### config.mk
export PLATFORM = asap7
export DESIGN_NAME = sobel_stream
export DESIGN_NICKNAME = d
export VERILOG_FILES = /design/src/rtl/sobel_stream.sv
export SDC_FILE = /design/constraint.sdc
export NUM_CORES = 2
export LEC_CHECK = 0
export BUFFER_PORTS_ARGS = -buffer_cell BUFx4_ASAP7_75t_R
export CAP_MARGIN = 10
export CELL_PAD_IN_SITES_DETAIL_PLACEMENT = 1
export CELL_PAD_IN_SITES_GLOBAL_PLACEMENT = 1
export CORE_UTILIZATION = 45
export CORNER = BC
export CTS_CLUSTER_DIAMETER = 15
export CTS_CLUSTER_SIZE = 8
export DETAILED_ROUTE_END_ITERATION = 6
export PLACE_DENSITY = 0.74
export RECOVER_POWER = 100
export SETUP_SLACK_MARGIN = 10.0
export SLEW_MARGIN = 20
export SYNTH_ARGS = -nofsm -noshare
export SYNTH_HDL_FRONTEND = slang
export SYNTH_SLANG_ARGS = --single-unit
### constraint.sdc
# times in ps, capacitances in fF
create_clock -name clk -period 979 [get_ports clk]
set_input_delay 195.8 -clock clk [delete_from_list [all_inputs] [get_ports clk]]
set_output_delay 195.8 -clock clk [all_outputs]
set_load 0.5 [all_outputs]
### src/rtl/sobel_stream.sv
// Streaming 3x3 Sobel edge detector: two line buffers, 3x3 window, 2-cycle pipeline.
// Magnitude is mode-selected and clamped to the pixel range.
module sobel_stream #(
  parameter int PW    = 8,
  parameter int IMG_W = 64
) (
  input  logic          clk,
  input  logic          rst,
  input  logic          in_valid,
  input  logic          in_sof,
  input  logic [PW-1:0] in_pix,
  input  logic [1:0]    mode,
  output logic          out_valid,
  output logic          out_sof,
  output logic [PW-1:0] out_pix
);

  localparam int CW = $clog2(IMG_W);
  localparam int GW = PW + 4;
  localparam logic [CW-1:0] LAST_COL = CW'(IMG_W - 1);
  localparam logic [GW-1:0] MAX_PIX  = {4'b0000, {PW{1'b1}}};

  logic [CW-1:0] r_col;
  logic [1:0]    r_row;
  logic          r_sofSent;
  logic [PW-1:0] r_lb1 [IMG_W];
  logic [PW-1:0] r_lb2 [IMG_W];
  logic [PW-1:0] r_p0, r_p1, r_p3, r_p4, r_p6, r_p7;

  logic                 r_v1, r_sof1;
  logic [1:0]           r_mode1;
  logic signed [GW-1:0] r_gx, r_gy;

  logic [CW-1:0]        w_col;
  logic [1:0]           w_row;
  logic [PW-1:0]        w_d1, w_d2;
  logic                 w_qual;
  logic signed [GW-1:0] w_gx, w_gy;
  logic [GW-1:0]        w_ax, w_ay, w_mag;
  logic [PW-1:0]        w_clamp;

  function automatic logic signed [GW-1:0] ext(input logic [PW-1:0] p);
    return $signed({4'b0000, p});
  endfunction

  // A start-of-frame beat is position (0,0) no matter where the counters were.
  always_comb begin
    w_col  = in_sof ? '0 : r_col;
    w_row  = in_sof ? 2'd0 : r_row;
    w_d1   = r_lb1[w_col];
    w_d2   = r_lb2[w_col];
    w_qual = in_valid && (w_row == 2'd2) && (w_col >= CW'(2));
  end

  // Newest window column (p2, p5, p8) comes straight from the line buffers and input.
  always_comb begin
    w_gx = (ext(w_d2) + (ext(w_d1) <<< 1) + ext(in_pix))
         - (ext(r_p0) + (ext(r_p3) <<< 1) + ext(r_p6));
    w_gy = (ext(r_p0) + (ext(r_p1) <<< 1) + ext(w_d2))
         - (ext(r_p6) + (ext(r_p7) <<< 1) + ext(in_pix));
  end

  always_comb begin
    w_ax  = r_gx[GW-1] ? -r_gx : r_gx;
    w_ay  = r_gy[GW-1] ? -r_gy : r_gy;
    w_mag = w_ax + w_ay;
    case (r_mode1)
      2'b01:   w_mag = (w_ax > w_ay) ? w_ax : w_ay;
      2'b10:   w_mag = w_ax;
      2'b11:   w_mag = w_ay;
      default: w_mag = w_ax + w_ay;
    endcase
    w_clamp = (w_mag > MAX_PIX) ? {PW{1'b1}} : w_mag[PW-1:0];
  end

  // Line buffers are deliberately unreset; row gating hides stale contents.
  always_ff @(posedge clk) begin
    if (in_valid) begin
      r_lb1[w_col] <= in_pix;
      r_lb2[w_col] <= w_d1;
    end
  end

  always_ff @(posedge clk or posedge rst) begin
    if (rst) begin
      r_col     <= '0;
      r_row     <= 2'd0;
      r_sofSent <= 1'b0;
      r_p0 <= '0; r_p1 <= '0; r_p3 <= '0;
      r_p4 <= '0; r_p6 <= '0; r_p7 <= '0;
    end else if (in_valid) begin
      if (w_col == LAST_COL) begin
        r_col <= '0;
        r_row <= (w_row == 2'd2) ? 2'd2 : w_row + 2'd1;
      end else begin
        r_col <= w_col + 1'b1;
        r_row <= w_row;
      end
      if (w_qual)
        r_sofSent <= 1'b1;
      else if (in_sof)
        r_sofSent <= 1'b0;
      r_p0 <= r_p1; r_p1 <= w_d2;
      r_p3 <= r_p4; r_p4 <= w_d1;
      r_p6 <= r_p7; r_p7 <= in_pix;
    end
  end

  always_ff @(posedge clk or posedge rst) begin
    if (rst) begin
      r_v1      <= 1'b0;
      r_sof1    <= 1'b0;
      r_mode1   <= 2'b00;
      r_gx      <= '0;
      r_gy      <= '0;
      out_valid <= 1'b0;
      out_sof   <= 1'b0;
      out_pix   <= '0;
    end else begin
      r_v1      <= w_qual;
      r_sof1    <= w_qual && !r_sofSent;
      r_mode1   <= mode;
      r_gx      <= w_gx;
      r_gy      <= w_gy;
      out_valid <= r_v1;
      out_sof   <= r_sof1;
      out_pix   <= r_v1 ? w_clamp : '0;
    end
  end

endmodule
* Word level (Yosys, flattened, before mapping)
Memory sizes are Yosys's and may differ from the RTL's. Index checks and enable logic that the tools add are counted.
Storage, ports and cells: bits in registers 95, RAM bits 1024, input bits 14, output and inout port bits 10, logic and storage cells 63, memories kept 2
Cells by class: add/subtract/negate cells 15, order comparisons 3, equality and inequality tests 5, muxes and demuxes 15, reduce and logical (&&, ||, !) cells 6
Memory list:
- r_lb1 | words 64, bits a word 8, rd ports 1, clocked after memory_dff 0, write ports 1, RTL line 26 | logic [PW-1:0] r_lb1 [IMG_W];
- r_lb2 | words 64, bits a word 8, rd ports 1, clocked after memory_dff 0, write ports 1, RTL line 27 | logic [PW-1:0] r_lb2 [IMG_W];
Operators by type and width (count):
- adder 10 x 8 -> 11 bit | 4
- adder 8 x 9 -> 10 bit | 4
- 2-to-1 mux 12 bit | 3
- case mux 12 bit (3 select lines) | 1
- negation 12 bit | 2
- subtractor 11 x 11 -> 12 bit | 2
- 2-to-1 mux 8 bit | 2
- adder 12 bit | 1
- greater-than comparator 12 bit | 1
- greater-than comparator 12 x 8 -> 1 bit (second input constant) | 1
- 2-to-1 mux 6 bit | 2
- adder 6 x 1 -> 6 bit (second input constant) | 1
- == test 2 bit (second input constant) | 3
- == test 6 bit (second input constant) | 1
- greater-or-equal comparator 6 x 2 -> 1 bit (second input constant) | 1
- 2-to-1 mux 2 bit | 3
- 2-to-1 mux 1 bit | 4
- logical AND 1 bit | 3
- adder 2 x 1 -> 2 bit (second input constant) | 1
- == test 2 x 1 -> 1 bit (second input constant) | 1
- AND reduction 2 bit | 1
- nonzero test 2 bit | 1
- zero test 1 bit | 1

* Depth between registers and ports, before layout
depth in word-level cells 8, gate-level depth with buffers 27, mapped depth without buffers 23

* Least setup slack after synthesis
Ideal clock, no wire load.
path type input to register, from in in_sof, to reg r_gy[9], setup time 17.3 ps, data arrival time 761.2 ps, required time 961.7 ps, setup slack 200.5 ps, stages 24, path buffers 5, cells stage by stage OR2x2 -> BUFx4f -> BUFx3 -> BUFx3 -> BUFx3 -> BUFx2 -> AO221x1 -> AO21x1 -> OAI21x1 -> AO21x1 -> AOI221x1 -> FAx1 -> INVx1 -> FAx1 -> FAx1 -> INVx1 -> FAx1 -> MAJx2 -> MAJx2 -> MAJx2 -> MAJx2 -> MAJx2 -> MAJx2 -> FAx1
Between the ends: longest elaborated chain between the ends 4
Ends and longest elaborated chain:
- from (decl) | RTL line 10 | input logic in_sof,
- 2-to-1 mux 6 bit | RTL line 48 | w_col = in_sof ? '0 : r_col;
- memory (64 x 8 bit)
- adder 10 x 8 -> 11 bit | RTL line 59 | w_gy = (ext(r_p0) + (ext(r_p1) <<< 1) + ext(w_d2))
- subtractor 11 x 11 -> 12 bit | RTL line 60 | - (ext(r_p6) + (ext(r_p7) <<< 1) + ext(in_pix));
- named net w_gy[9] | RTL line 38 | logic signed [GW-1:0] w_gx, w_gy;
- to (signal assigned) | RTL line 124 | r_gy <= w_gy;
- to (decl) | RTL line 32 | logic signed [GW-1:0] r_gx, r_gy;
The timed path passes the listed nets, and every way through them passes these cells. A chain may end at the register's enable or synchronous reset.

* Worst setup path in the final report
from in in_sof, to reg r_gx[9]
Between the ends: longest elaborated chain between the ends 5, elaborated cells between the ends (all ways) 6, those cells by class add/sub (3); mux (1); memory (2)
Ends and longest elaborated chain:
- 2-to-1 mux 6 bit (*) | RTL line 48
- memory (64 x 8 bit), on equally long branches
- adder 8 x 9 -> 10 bit (*) | RTL line 57 | w_gx = (ext(w_d2) + (ext(w_d1) <<< 1) + ext(in_pix))
- adder 10 x 8 -> 11 bit (*) | RTL line 57
- subtractor 11 x 11 -> 12 bit (*) | RTL line 58 | - (ext(r_p0) + (ext(r_p3) <<< 1) + ext(r_p6));
- named net w_gx[9] | RTL line 38
- to (signal assigned) | RTL line 123 | r_gx <= w_gx;
- to (decl) | RTL line 32
Mark *: on every way through the listed nets, which the timed path passes. The rest lies on a longest branch.

==> impl_results.md <==
- Cell repeated most along the worst path: MAJx2
- Slew @ Worst Pin: 262 ps
- CTS Hold Bufs: 0
- Ys async rst share: 0.0824
- Yosys warns: 1
- Area share of the largest cell type after synthesis: 0.378
- Post-layout min period: 907 ps
- Main flop type after synthesis: DFFHQNx1
- Starting Density: 0.454
- Gate power share: 0.420
- Adder-Cell Fraction of Synth Area: 0.0230
- Top cell type by total area after synthesis: DFFHQNx1
- CP max-delay cell: NOR2x1
- Crit Reg-Reg Startpoint: r_col[0]$_DFFE_PP0P_
- Grt ovf: 0
- TritonCTS clock tree: built
- Share of cells above drive strength 1: 0.362
- Post-DP HPWL: 12.5 mm
- Number of remaining DRC errors: 0
- H-tree level count: 4
- Post-synthesis xor/xnor area fraction: 0.0106
- Final nets: 5834
- Largest family of logic cells by synthesized area: compound AO/OA/AOI/OAI gates
- PostCTS Resize Cnt: 0
- First-pass GRT wire length: 29.6 mm
- Vias per cell: 8.74
- Max IR drop VDD: 0.00742 V
- Compound-Gate Fraction of Synth Area: 0.273
- Worst Setup Start Kind: input port
- Worst hold margin: 29.8 ps
- Simple-gate share of the synthesized area: 0.205
- I/O pins: 24
- CTS Buf Count: 157
- CP Class: input port to register
- Critical Path Max Stage Delay: 95 ps
- Outcome: completed
- Maximum clock rate: 1.10 GHz
- Routed wire length: 20.3 mm
- Pins Over Slew Limit: 0
- CP startpoint: in_sof
- Routability Congestion: 0.572
- Die area: 1930 µm²
- Synth top cells by count: 1024 x DFFHQNx1, 1022 x NAND2x1, 1006 x OA21x2
- I/O Buffers: 23
- Arr. time, crit path: 978 ps
- Fin. Hold Viols: 0
- RSZ-0062 raised after global routing: false
- Total Routing Usage GR: 0.122
- Gate Count Post-Synth: 5922
- R2r endpoint: r_gx[9]$_DFF_PP0_
- Clock sink count: 1116
- Largest net degree at the start of global routing: 96
- Number of fill cells: 10500
- Register area share after synthesis: 0.422
- Setup crit end: r_gx[9]$_DFF_PP0_
- Initial DRT Pass Iterations: 4
- Pwr Density: 9900 nW/µm²
- Worst skew pair latency: 98 ps
- Synthesized area: 790 µm²
- Flop-to-flop setup slack: 148 ps
- # setup viols final: 0
- R2R depth: 22
- Setup WS pre-CTS: 56.5 ps
- Critical path, cell by cell: BUFx2 > NOR2x1 > BUFx2 > BUFx2 > AO21x1 > OA21x2 > OR3x1 > OAI21x1 > AO221x1 > INVx1 > FAx1 > INVx1 > FAx1 > FAx1 > INVx1 > FAx1 > MAJx2 > MAJx2 > MAJx2 > MAJx2 > MAJx2 > MAJx2 > XNOR2x2
- Worst Setup End Kind: register
- CP Max Fanout: 32
- Leak Pwr: 572 nW
- Die height: 43.9 µm
- NetSw: 2.75 mW
- # Post-CTS Setup Buffers: 0
- Clock transition at path regs: 8 ps
- ANT cells: 0
- Vias in the first global route: 48500
- Yosys cell types: 52
- Final period util: 0.927
- Sequential cell fraction of total power: 0.295
- Worst EP required: 1050 ps
- Number of vias in the routed layout: 53900
- Cell-internal power: 5.47 mW
- Syn_area_per_cell: 0.133 µm²
- Clock network power share: 0.285
- Hold Crit Class: register to register
- Drt initial violations: 1276
- Site Rows: 154
- Core area: 1740 µm²
- Antenna Nets Post-Route: 0
- Worst slew margin: 0.182
- Switching power share of the total: 0.335
- Tot Pwr: 8.23 mW
- Area contributors post-synth: DFFHQNx1 38%, OA21x2 13%, NAND2x1 11%
- Clk_skew: 13.5 ps
- CTS root buf: BUFx8
- WL/cell: 3.28 µm
- Most common cell in the netlist: DFFHQNx1
- CTS max path bufs: 3
- Setup TNS: 0 ps
- Die X-Extent: 43.9 µm
- Worst setup margin: 71.5 ps
- Syn-to-layout area delta: 5.16%
- Yosys reg bits: 1116
- MaxCap Viol Count: 0
critical path, delay by kind of cell:
kind / cells / cell delay (ps)
xor+xnor: 1 / 21
fa+ha+maj: 10 / 296
compound gates: 4 / 112
simple gates: 2 / 121
buf+inv: 6 / 195
area by class of cell:
type | instances | area, µm² | area share
clock buffer | 181 | 52.5 | 0.0631
clock inverter | 14 | 3.48 | 0.00419
inverter | 228 | 10.1 | 0.0122
multi-input combinational | 4032 | 404 | 0.487
sequential | 1116 | 333 | 0.401
tap | 386 | 11.3 | 0.0135
tie | 92 | 4.02 | 0.00484
timing repair buffer | 122 | 11.8 | 0.0141
flip-flops by register name, summed over array words and instances (netlist names), 2 cells and up:
name / cells
r_lb1: 512
r_lb2: 512
r_gx: 11
r_gy: 10
out_pix: 8
r_p0: 8
r_p1: 8
r_p3: 8
r_p4: 8
r_p6: 8
r_p7: 8
r_col: 6
r_mode1: 2
r_row: 2
worst min path at each step:
| stage | start | depth (start not counted) | end | slack (ps) |
|---|---|---|---|---|
| final | r_sof1$_DFF_PP0_ | 1 | out_sof$_DFF_PP0_ | 30 |
| after global routing | r_sof1$_DFF_PP0_ | 1 | out_sof$_DFF_PP0_ | 31 |
| after CTS | r_sof1$_DFF_PP0_ | 1 | out_sof$_DFF_PP0_ | 30 |
| after detailed placement | r_sof1$_DFF_PP0_ | 1 | out_sof$_DFF_PP0_ | 31 |
| after global placement | r_sof1$_DFF_PP0_ | 1 | out_sof$_DFF_PP0_ | 31 |
| after floorplan | r_sof1$_DFF_PP0_ | 1 | out_sof$_DFF_PP0_ | 31 |
cells by family (layout without fill, tap and decap cells):
group,Yosys count,after routing
other,1,92
AOI/OAI and AO/OA,2049,2049
DFF,1116,1116
buffers and inverters,773,545
and+or+nand+nor,1832,1832
xor gates and xnor gates,52,52
adders and majority gates,99,99
power groups by stage:
| stage | Combinational [mW] | Clock [mW] | Sequential (mW) |
|---|---|---|---|
| 2_1_floorplan | 3.14 | 0 | 2.42 |
| 3_3_place_gp | 3.43 | 0 | 2.46 |
| 3_5_place_dp | 3.46 | 0 | 2.46 |
| 4_1_cts | 3.47 | 2.35 | 2.43 |
| 5_1_grt | 3.59 | 2.42 | 2.44 |
| 6_report | 3.46 | 2.34 | 2.43 |
per-layer routing:
| metal | GRT usage | vias to the layer above | wire, µm |
|---|---|---|---|
| M5 | 0.0219 | 4 | 419 |
| M2 | 0.301 | 31200 | 8200 |
| M1 | - | 19400 | - |
| M6 | 0 | 0 | 1 |
| M7 | 0.000114 | - | 0 |
| M4 | 0.0317 | 355 | 2020 |
| M3 | 0.244 | 3035 | 9630 |
placed cells by master (no fill, tap or decap), drive strengths merged, types with 12 or more instances in the layout:
cell type  instances
OA21            1006
AOI211            14
OR3               47
XNOR2             35
OA222             34
AO21             583
AND3              83
OA211             91
XOR2              17
FA                71
AOI21             35
AO32              70
INV              236
OA22              13
DFFHQN          1024
AO221             72
MAJ               28
OR2               13
AND2             473
DFFASRHQN         92
BUF              303
AOI22             12
NOR2             160
TIEHI             92
OAI21             56
NAND2           1027
OA33              38
metrics by stage:
stage	util	area (µm²)	std cells
floorplan	-	794	6013
global placement	0.446	776	5971
detailed placement	0.446	776	5971
CTS	0.478	832	6166
global route	0.478	831	6171
finish	0.478	831	6171
Power figures use the tool's default switching activity.
